<file path="config.mk">
export PLATFORM = asap7
export DESIGN_NAME = fetch_aligner
export DESIGN_NICKNAME = d
export VERILOG_FILES = /design/src/rtl/fetch_aligner.sv
export SDC_FILE = /design/constraint.sdc
export NUM_CORES = 1
export LEC_CHECK = 0
export BUFFER_PORTS_ARGS = -buffer_cell BUFx2_ASAP7_75t_R
export CAP_MARGIN = 5
export CORE_MARGIN = 1.5
export CORE_UTILIZATION = 40
export CORNER = TC
export DETAILED_ROUTE_END_ITERATION = 6
export GPL_ROUTABILITY_DRIVEN = 0
export PLACE_DENSITY = 0.68
export SYNTH_ARGS = -nofsm -noshare
export SYNTH_HDL_FRONTEND = slang
export SYNTH_SLANG_ARGS = --single-unit
</file>
<file path="constraint.sdc">
# times in ps, capacitances in fF
create_clock -name clk -period 580 [get_ports clk]
set_clock_uncertainty 10 [all_clocks]
set_input_delay 29 -clock clk [delete_from_list [all_inputs] [get_ports clk]]
set_output_delay 29 -clock clk [all_outputs]
set_load 10 [all_outputs]
</file>
<file path="src/rtl/fetch_aligner.sv">
`default_nettype none
// +--------------------------------------------------------------------------+
// | Module  : fetch_aligner                                                  |
// | Purpose : Fetches 32-bit words from instruction memory and re-aligns     |
// |           them into a stream of 16-bit (compressed) and 32-bit           |
// |           instructions through a 4-entry halfword FIFO.                  |
// | Ports   : clk, arstn (async, active low)                                 |
// |           redirectEn/redirectPc  - flush and restart request             |
// |           imemReq/imemAddr/imemGnt - memory request channel              |
// |           imemRvalid/imemRdata     - in-order memory response channel    |
// |           instrValid/instrReady/instr/instrPc/instrCompressed - output   |
// | Revision: 1.0 - initial release                                          |
// +--------------------------------------------------------------------------+
module fetch_aligner #(
  parameter logic [31:0] RESET_PC = 32'h0000_0000
) (
  input  logic        clk,
  input  logic        arstn,
  input  logic        redirectEn,
  input  logic [31:0] redirectPc,
  output logic        imemReq,
  output logic [31:0] imemAddr,
  input  logic        imemGnt,
  input  logic        imemRvalid,
  input  logic [31:0] imemRdata,
  output logic        instrValid,
  input  logic        instrReady,
  output logic [31:0] instr,
  output logic [31:0] instrPc,
  output logic        instrCompressed
);

  localparam int DEPTH = 4;

  logic [15:0] fifo_q [DEPTH];
  logic [15:0] fifo_d [DEPTH];
  logic [15:0] shifted [DEPTH];
  logic [2:0]  count_q, count_d, count_pop;
  logic [31:0] fetch_addr_q, fetch_addr_d;
  logic [31:0] pc_q, pc_d;
  logic        outstanding_q, outstanding_d;
  logic        discard_q, discard_d;
  logic        skip_low_q, skip_low_d;

  logic        entry0_comp;
  logic        avail;
  logic        xfer;
  logic        accept;
  logic [1:0]  pop_n;
  logic        unused_pc_bit0;

  assign unused_pc_bit0 = redirectPc[0];

  assign entry0_comp = (fifo_q[0][1:0] != 2'b11);
  // A full instruction with only its low half buffered waits for the next word.
  assign avail       = (count_q >= 3'd2) || ((count_q == 3'd1) && entry0_comp);

  assign instrValid      = !redirectEn && avail;
  assign instr           = !instrValid ? 32'h0 :
                           entry0_comp ? {16'h0, fifo_q[0]} : {fifo_q[1], fifo_q[0]};
  assign instrCompressed = instrValid && entry0_comp;
  assign instrPc         = pc_q;

  // Request only when a full word is guaranteed to fit after any pops.
  assign imemReq  = arstn && !outstanding_q && (count_q <= 3'd2) && !redirectEn;
  assign imemAddr = fetch_addr_q;

  assign xfer   = instrValid && instrReady;
  assign accept = imemReq && imemGnt;
  assign pop_n  = !xfer ? 2'd0 : (entry0_comp ? 2'd1 : 2'd2);

  always_comb begin
    // Pop first: shift the surviving halfwords down to entry 0.
    case (pop_n)
      2'd1:    shifted = '{fifo_q[1], fifo_q[2], fifo_q[3], 16'h0};
      2'd2:    shifted = '{fifo_q[2], fifo_q[3], 16'h0, 16'h0};
      default: shifted = fifo_q;
    endcase
    count_pop = count_q - {1'b0, pop_n};

    fifo_d        = shifted;
    count_d       = count_pop;
    fetch_addr_d  = fetch_addr_q;
    pc_d          = pc_q + {29'b0, pop_n, 1'b0};
    outstanding_d = outstanding_q;
    discard_d     = discard_q;
    skip_low_d    = skip_low_q;

    if (redirectEn) begin
      for (int i = 0; i < DEPTH; i++) begin
        fifo_d[i] = 16'h0;
      end
      count_d      = 3'd0;
      fetch_addr_d = {redirectPc[31:2], 2'b00};
      pc_d         = {redirectPc[31:1], 1'b0};
      skip_low_d   = redirectPc[1];
      // A response arriving in the redirect cycle is dropped on the spot; a
      // transaction still in flight afterwards is stale and must be dropped
      // when it returns.
      outstanding_d = outstanding_q && !imemRvalid;
      discard_d     = outstanding_q && !imemRvalid;
    end else begin
      if (accept) begin
        outstanding_d = 1'b1;
        fetch_addr_d  = fetch_addr_q + 32'd4;
      end
      if (imemRvalid) begin
        outstanding_d = 1'b0;
        if (discard_q) begin
          discard_d = 1'b0;
        end else begin
          // Push after pop: write at the post-pop fill level.
          for (int i = 0; i < DEPTH; i++) begin
            if (count_pop == 3'(i)) begin
              fifo_d[i] = skip_low_q ? imemRdata[31:16] : imemRdata[15:0];
            end
            if (!skip_low_q && ((count_pop + 3'd1) == 3'(i))) begin
              fifo_d[i] = imemRdata[31:16];
            end
          end
          count_d    = count_pop + (skip_low_q ? 3'd1 : 3'd2);
          skip_low_d = 1'b0;
        end
      end
    end
  end

  always_ff @(posedge clk or negedge arstn) begin
    if (!arstn) begin
      for (int i = 0; i < DEPTH; i++) begin
        fifo_q[i] <= 16'h0;
      end
      count_q       <= 3'd0;
      fetch_addr_q  <= {RESET_PC[31:2], 2'b00};
      pc_q          <= {RESET_PC[31:1], 1'b0};
      outstanding_q <= 1'b0;
      discard_q     <= 1'b0;
      skip_low_q    <= RESET_PC[1];
    end else begin
      for (int i = 0; i < DEPTH; i++) begin
        fifo_q[i] <= fifo_d[i];
      end
      count_q       <= count_d;
      fetch_addr_q  <= fetch_addr_d;
      pc_q          <= pc_d;
      outstanding_q <= outstanding_d;
      discard_q     <= discard_d;
      skip_low_q    <= skip_low_d;
    end
  end

endmodule
`default_nettype wire

</file>
* Yosys cells after proc, flatten, opt, wreduce, memory -nomap -nowiden
Cells that the tools add are included.
** Cells by class
- Order comparisons :: 2
- Mux-type cells :: 32
- Equal/unequal tests :: 11
- Reduce and logical (&&, ||, !) cells :: 24
- Add/subtract/negate cells :: 5
** Operators by type and width (count)
- $mux W64 :: 3
- $mux W32 :: 5
- $mux W16 :: 9
- $pmux W64 S2 :: 1
- $add A32 B3 Y32 :: 1
- $add A32 B3 Y32 const B :: 1
- $logic_and A1 B1 Y1 :: 13
- $eq A3 B2 Y1 const B :: 4
- $eq A3 B1 Y1 const B :: 3
- $mux W3 :: 3
- $mux W1 :: 8
- $logic_not A3 Y1 :: 2
- $mux W2 :: 3
- $logic_not A1 Y1 :: 4
- $ne A2 B2 Y1 const B :: 2
- $reduce_bool A2 Y1 :: 2
- $add A3 B1 Y3 const B :: 1
- $add A3 B2 Y3 :: 1
- $ge A3 B2 Y1 const B :: 1
- $le A3 B2 Y1 const B :: 1
- $reduce_bool A3 Y1 :: 1
- $sub A3 B2 Y3 :: 1
- $eq A2 B1 Y1 const B :: 1
- $eq A2 B2 Y1 const B :: 1
- other kinds (2) :: 2
** Word-level totals
- Word-level logic and storage cells :: 84
- Bits in registers :: 134
- Output and inout bits :: 99
- Input port bits :: 70

* Logic depth before layout (Yosys ltp)
Gate-level depths: netlist (run 1).
- Word-level depth :: 14
- Depth in mapped cells :: 14
- Mapped depth without buffers :: 9

* Worst setup path before layout (run 1)
Ideal clock, no wire load.
- Kind :: register to register
- Start point :: reg count_q[1]
- End point :: reg fifo_q[52] (netlist bit)
- Path buffers :: 4
- Data arrival time :: 489.2 ps
- Path slack :: 53.3 ps
- Cell stages (with the launch flop) :: 14
- Setup time :: 27.5 ps
- Period minus slack after synthesis :: 526.7 ps
- Cells stage by stage :: DFFASRHQNx1 AO21x1 OR4x1 INVx2 BUFx4f BUFx2 FAx1 INVx1 OA211x2 BUFx2 AND3x2 BUFx2 AO221x1 AOI21x1
** RTL lines
- start: declaration :: RTL line 38 : logic [2:0] count_q, count_d, count_pop;
- start signal: assignment :: RTL line 143 : count_q <= count_d;
- end signal: indexed assignment :: RTL line 141 : fifo_q[i] <= fifo_d[i];
- end: declaration :: RTL line 35 : logic [15:0] fifo_q [DEPTH];

==> results_dict.tcl, run 1 <==
set metrics [dict create \
    finalSetupViolations 0 \
    drive_gt1_share_pct 34.8 \
    crit_path_start_kind "register" \
    async_flop_share_pct 100 \
    rr_startpoint "count_q[2]$_DFF_PN0_" \
    ir_drop_mv 2.04 \
    path_buf_inv 3 \
    cts-root-buf "BUFx4" \
    finalHoldViolCount 0 \
    synth_seq_cells 131 \
    cp.required_ps 631 \
    io_pins 169 \
    yosysSeqAreaShare_pct 34.5 \
    crit_family "compound AO/OA/AOI/OAI gates" \
    core_area_um2 353 \
    cts_made_buffers 17 \
    synthDistinctLibCells 40 \
    wire_per_inst_um 2.59 \
    cp_num_cells 10 \
    dp.cells 1470 \
    die_y_um 22.0 \
    antenna_cells 0 \
    syn_inst 1118 \
    via_count 13200 \
    status "finished clean" \
    synth.avg_cell_area_um2 0.129 \
    cp_max_fo 17 \
    maxCapViolCount 0 \
    die_area_um2 483 \
    max_freq_mhz 1880 \
    htree_levels 4 \
    crit_chain "AO21x1 -> OR4x1 -> INVx2 -> FAx1 -> INVx1 -> OA211x2 -> AND3x2 -> AO221x1 -> BUFx2 -> AOI21x1" \
    via_per_inst 7.99 \
    dp_hpwl_mm 2.82 \
    yosys_warnings 1 \
    setup_tns_ps 0 \
    postCtsSetupRepairBufs 0 \
    synth_top_area_cell "DFFASRHQNx1" \
    layout_common_cells "308 x BUFx2, 147 x AO21x1, 131 x DFFASRHQNx1, 131 x TIEHIx1, 106 x INVx1" \
    grtUsageTotal_pct 10.3 \
    finalCritPeriodShare_pct 91.5 \
    antenna_left 0 \
    critPathLaunch "count_q[2]$_DFF_PN0_" \
    area_growth_pct 21.8 \
    critPathSlowestCell "DFFASRHQNx1" \
    critPathArrivalTime_ps 582 \
    clock_sinks 131 \
    first_pass_iters 4 \
    start_util_pct 40.8 \
    io_buffers 164 \
    setup_slack_ps 49.3 \
    r2r_end "fifo_q[50]$_DFF_PN0_" \
    critical_path.max_stage_delay_ps 86 \
    ys.flop_type "DFFASRHQNx1" \
    endpoint "fifo_q[50]$_DFF_PN0_" \
    drv_slew 0 \
    post_cts_resized 0 \
    grt-ovfl-total 0 \
    post-place-ws_ps 77.9 \
    instances_no_fill 1648 \
    rr_worst_depth 10 \
    clkSlewWorstSetupHoldPaths_ps 19 \
    worst_pin_slew_ps 223 \
    rrSetupSlack_ps 49 \
    cp-end-kind "register" \
    period_minus_slack_ps 531 \
    synth_top_area_share_pct 34.5 \
    clockBufferDepth 2 \
    wl_mm 4.26 \
    static-leakage-power_nw 124 \
    slew_headroom_pct 30.3 \
    power_density_nw_per_um2 5620 \
    mostFrequentLayoutCell "BUFx2" \
    nets 1568 \
    syn_area_um2 144 \
    cts_tree "built" \
    grt_max_degree 67 \
    min_path_type "input port to register" \
    drc 0 \
    clk_latency_ps 87 \
    drt_iter0_drc 350 \
    grt_pass1_vias 11700 \
    fillerInstances 1841 \
    num_rows 69 \
    synthTopCellsByArea "DFFASRHQNx1 34%, AO21x1 8.9%, AO221x1 5.1%, OA21x2 4.4%, BUFx2 4.3%" \
    path_class "register to register" \
    grt_pass1_wl_mm 6.41 \
    grt_setup_unrepaired "false" \
    die_w_um 22.0 \
]
worst min-delay path by stage:
stage	startpoint	end	slack (ps)	depth (start not counted)
final	redirectPc[3]	imemAddr[3]$_DFFE_PN0P_	5	5
after global routing	redirectPc[10]	instrPc[10]$_DFF_PN0_	0.3	5
after CTS	redirectEn	fifo_q[30]$_DFF_PN0_	0.07	4
after detailed placement	arstn	fifo_q[3]$_DFF_PN0_	41	1
after global placement	arstn	fifo_q[3]$_DFF_PN0_	41	1
after floorplan	arstn	count_q[0]$_DFF_PN0_	-2	0
layer usage:
layer	part of all wire [%]	track usage, %	vias to the layer above	wire (um)
M1	-	-	4707	-
M6	0	0	0	0
M7	0	0	-	0
M5	4.0	2.74	0	170
M3	48	20.8	1100	2060
M4	12	2.38	172	501
M2	36	24.4	7190	1530
per-stage QoR:
step                      cell area (um2)  power (mW)  utilization [%]  hold slack, ps
after global routing                  176        1.01             49.7           0.332
after floorplan                       150       0.625                -           -2.16
after CTS                             175       0.984             49.7          0.0651
after detailed placement              160       0.687             45.2            40.8
after global placement                160       0.685             45.2            40.5
final                                 176       0.987             49.7            4.51
worst reg2reg max path: cells and delay by family (launching register included):
| family | cells | stage delay, ps |
|---|---|---|
| AOI/OAI and AO/OA | 4 | 163 |
| and+or+nand+nor | 2 | 103 |
| buffers and inverters | 3 | 70 |
| DFF | 1 | 86 |
| adders and majority gates | 1 | 74 |
state kept, by name, indices dropped and copies added, names as in the netlist:
signal,cells
fifo_q,64
instrPc,31
imemAddr,30
count_q,3
discard_q,1
outstanding_q,1
skip_low_q,1
power breakdown:
| group | switching [mW] | internal, mW |
|---|---|---|
| logic | 0.258 | 0.161 |
| registers | 0.0427 | 0.246 |
| clock network | 0.127 | 0.152 |
| total | 0.428 | 0.559 |
cells in the mapped netlist, types with 19 or more instances:
cell and instances:
OR3x1 66, AND4x1 20, AND3x1 41, BUFx2 86, OAI21x1 27, OA211x2 29
NOR2x1 61, OR4x1 50, DFFASRHQNx1 131, AO32x1 19, NAND2x1 37, AND2x2 33
AO21x1 147, INVx1 107, AO221x1 50, OA21x2 62, AOI21x1 42
timing repair:
item	4_1_cts	5_1_grt
hold buffers	143	3
setup endpoints to repair	0	0
endpoints found under the hold margin	156	4
cells by family after synthesis:
family / Yosys count / synth area share, %
flops: 131 / 34.5
compound gates: 410 / 32.1
buf+inv: 209 / 8.71
simple gates: 350 / 22.9
xor+xnor: 15 / 1.67
other cells: 2 / 0.0607
fa+ha+maj: 1 / 0.142
final cells by class:
type	instances	area [um2]	area share (%)
multi-input combinational	776	81.8	46.6
sequential	131	49.7	28.3
timing repair buffer	328	24.2	13.8
tie	134	5.86	3.34
inverter	109	4.81	2.74
tap	138	4.02	2.29
clock buffer	20	3.95	2.25
clock inverter	12	1.18	0.673
Note: power is estimated with default switching activity, not from simulation.
==> inputs of run 2 (changes only) <==
==> config.mk (replaced) <==
export PLATFORM = asap7
export DESIGN_NAME = fetch_aligner
export DESIGN_NICKNAME = d
export VERILOG_FILES = /design/src/rtl/fetch_aligner.sv
export SDC_FILE = /design/constraint.sdc
export NUM_CORES = 1
export LEC_CHECK = 0
export CAP_MARGIN = 5
export CORE_MARGIN = 1.5
export CORE_UTILIZATION = 40
export CORNER = TC
export DETAILED_ROUTE_END_ITERATION = 6
export DONT_BUFFER_PORTS = 1
export GPL_ROUTABILITY_DRIVEN = 0
export PLACE_DENSITY = 0.64
export SYNTH_ARGS = -nofsm -noshare
export SYNTH_HDL_FRONTEND = slang
export SYNTH_SLANG_ARGS = --single-unit
==> run 2 against run 1 <==
Net effect: final cell count is 0.73% lower; core utilization is 0.11 points lower; sequential share of layout area is 0.063 points higher; the run now ends with slew limit unresolved; via count is 0.34% lower; clock-buffer cell count is 2 higher.
==> results_dict.tcl, run 2 (same netlist as run 1, synthesis figures left out) <==
set metrics [dict create \
    status "finished, violations left" \
    violations "slew limit" \
    rr_worst_depth 11 \
    grt_pass1_wl_mm 6.51 \
    grt_setup_unrepaired "false" \
    max_freq_mhz 1900 \
    die_y_um 22.0 \
    ir_drop_mv 2.03 \
    critical_path.max_stage_delay_ps 86 \
    cp_max_fo 17 \
    grt_pass1_vias 11900 \
    multi_input_area_um2 81.8 \
    antenna_cells 0 \
    maxUsedRoutingLayer "M5" \
    dr_wl_m4_um 525 \
    power_density_nw_per_um2 5700 \
    nets 1556 \
    die_area_um2 483 \
    slew_headroom_pct -4.16 \
    crit_chain "AO21x1 -> OR4x1 -> INVx2 -> FAx1 -> INVx1 -> OA211x2 -> AND3x2 -> AO221x1 -> BUFx2 -> AOI21x1 -> BUFx2" \
    period_minus_slack_ps 526 \
    die_w_um 22.0 \
    dp.cells 1318 \
    wire_per_inst_um 2.66 \
    first_pass_iters 4 \
    grt_max_degree 132 \
    cp_num_cells 11 \
    finalCritPeriodShare_pct 90.6 \
    start_util_pct 40.8 \
    maxCapViolCount 0 \
    rr_startpoint "count_q[2]$_DFF_PN0_" \
    clkSlewWorstSetupHoldPaths_ps 16 \
    cts_tree "built" \
    route.m3.wl_mm 2.11 \
    mostFrequentLayoutCell "BUFx2" \
    clockBufferDepth 2 \
    rrSetupSlack_ps 54 \
    area_growth_pct 21.5 \
    via_count 13100 \
    cts_hold_buf 271 \
    num_rows 69 \
    path_class "register to register" \
    critPathSlowestCell "DFFASRHQNx1" \
    drv_slew 37 \
    wl_mm 4.35 \
    r2r_end "fifo_q[59]$_DFF_PN0_" \
    path_buf_inv 4 \
    via_per_inst 8.02 \
    dp_hpwl_mm 2.70 \
    fillerInstances 1898 \
    crit_path_start_kind "register" \
    layout_common_cells "283 x BUFx2, 147 x AO21x1, 131 x DFFASRHQNx1, 131 x TIEHIx1, 106 x INVx1" \
    cp.required_ps 636 \
    m2_length_mm 1.52 \
    postCtsSetupRepairBufs 0 \
    setup_tns_ps 0 \
    final_util_pct 49.6 \
    core_area_um2 353 \
    finalHoldViolCount 0 \
    drt_iter0_drc 316 \
    grtUsageTotal_pct 10.6 \
    cts-root-buf "BUFx4" \
    total_power_uw 998 \
    finalSetupViolations 0 \
    drive_gt1_share_pct 34.3 \
    crit_top_cell "BUFx2" \
    antenna_left 0 \
    critPathArrivalTime_ps 581 \
    largest_reg_flops 64 \
    grt-ovfl-total 0 \
    clk_latency_ps 88 \
    ff_latch_area_um2 49.7 \
    min_path_type "input port to asynchronous set/reset pin" \
    io_buffers 0 \
    htree_levels 4 \
    static-leakage-power_nw 126 \
    io_pins 169 \
    cts_made_buffers 17 \
    crit_family "compound AO/OA/AOI/OAI gates" \
    worst_pin_slew_ps 333 \
    instances_no_fill 1636 \
    cp-end-kind "register" \
    drc 0 \
    clock_sinks 131 \
    regMostFlops "fifo_q" \
]
[run 2: final cells by class]
type | instances | area share [%]
tie | 134 | 3.35
inverter | 109 | 2.75
clock inverter | 10 | 0.483
tap | 138 | 2.30
multi-input combinational | 776 | 46.7
clock buffer | 22 | 2.47
timing repair buffer | 316 | 13.6
sequential | 131 | 28.4
[run 2: worst max-delay path by stage]
| stage | startpoint | end | slack (ps) |
|---|---|---|---|
| floorplan | count_q[1]$_DFF_PN0_ | fifo_q[52]$_DFF_PN0_ | 53 |
| global placement | count_q[2]$_DFF_PN0_ | fifo_q[18]$_DFF_PN0_ | 85 |
| detailed placement | count_q[2]$_DFF_PN0_ | fifo_q[19]$_DFF_PN0_ | 85 |
| CTS | count_q[2]$_DFF_PN0_ | fifo_q[19]$_DFF_PN0_ | 60 |
| global route | count_q[2]$_DFF_PN0_ | fifo_q[59]$_DFF_PN0_ | 39 |
| finish | count_q[2]$_DFF_PN0_ | fifo_q[59]$_DFF_PN0_ | 54 |
[run 2: layer usage]
| metal | GRT usage [%] | vias to the layer above |
|---|---|---|
| M1 | - | 4683 |
| M2 | 24.2 | 7165 |
| M3 | 21.6 | 1093 |
| M4 | 3.07 | 183 |
| M5 | 2.92 | 0 |
| M6 | 0 | 0 |
| M7 | 0 | - |
[run 2: worst register-to-register path, stage delays in order (launching register included)]
cell and delay, ps:
DFFASRHQNx1 86, AO21x1 33, OR4x1 44, INVx2 14, FAx1 56, INVx1 27, OA211x2 74, AND3x2 59
AO221x1 44, BUFx2 23, AOI21x1 11, BUFx2 24
[run 2: through the flow]
step	instance area, um2	worst slack (ps)	hold slack (ps)
floorplan	150	53.3	-2.16
global placement	149	84.9	5.19
detailed placement	149	84.5	4.33
CTS	174	59.8	-24.8
global route	175	39.1	0.00588
finish	175	54.4	2.17
[run 2: report_power, final]
part | internal (mW) | switching, mW
Combinational | 0.167 | 0.261
Clock | 0.161 | 0.121
Sequential | 0.247 | 0.0416
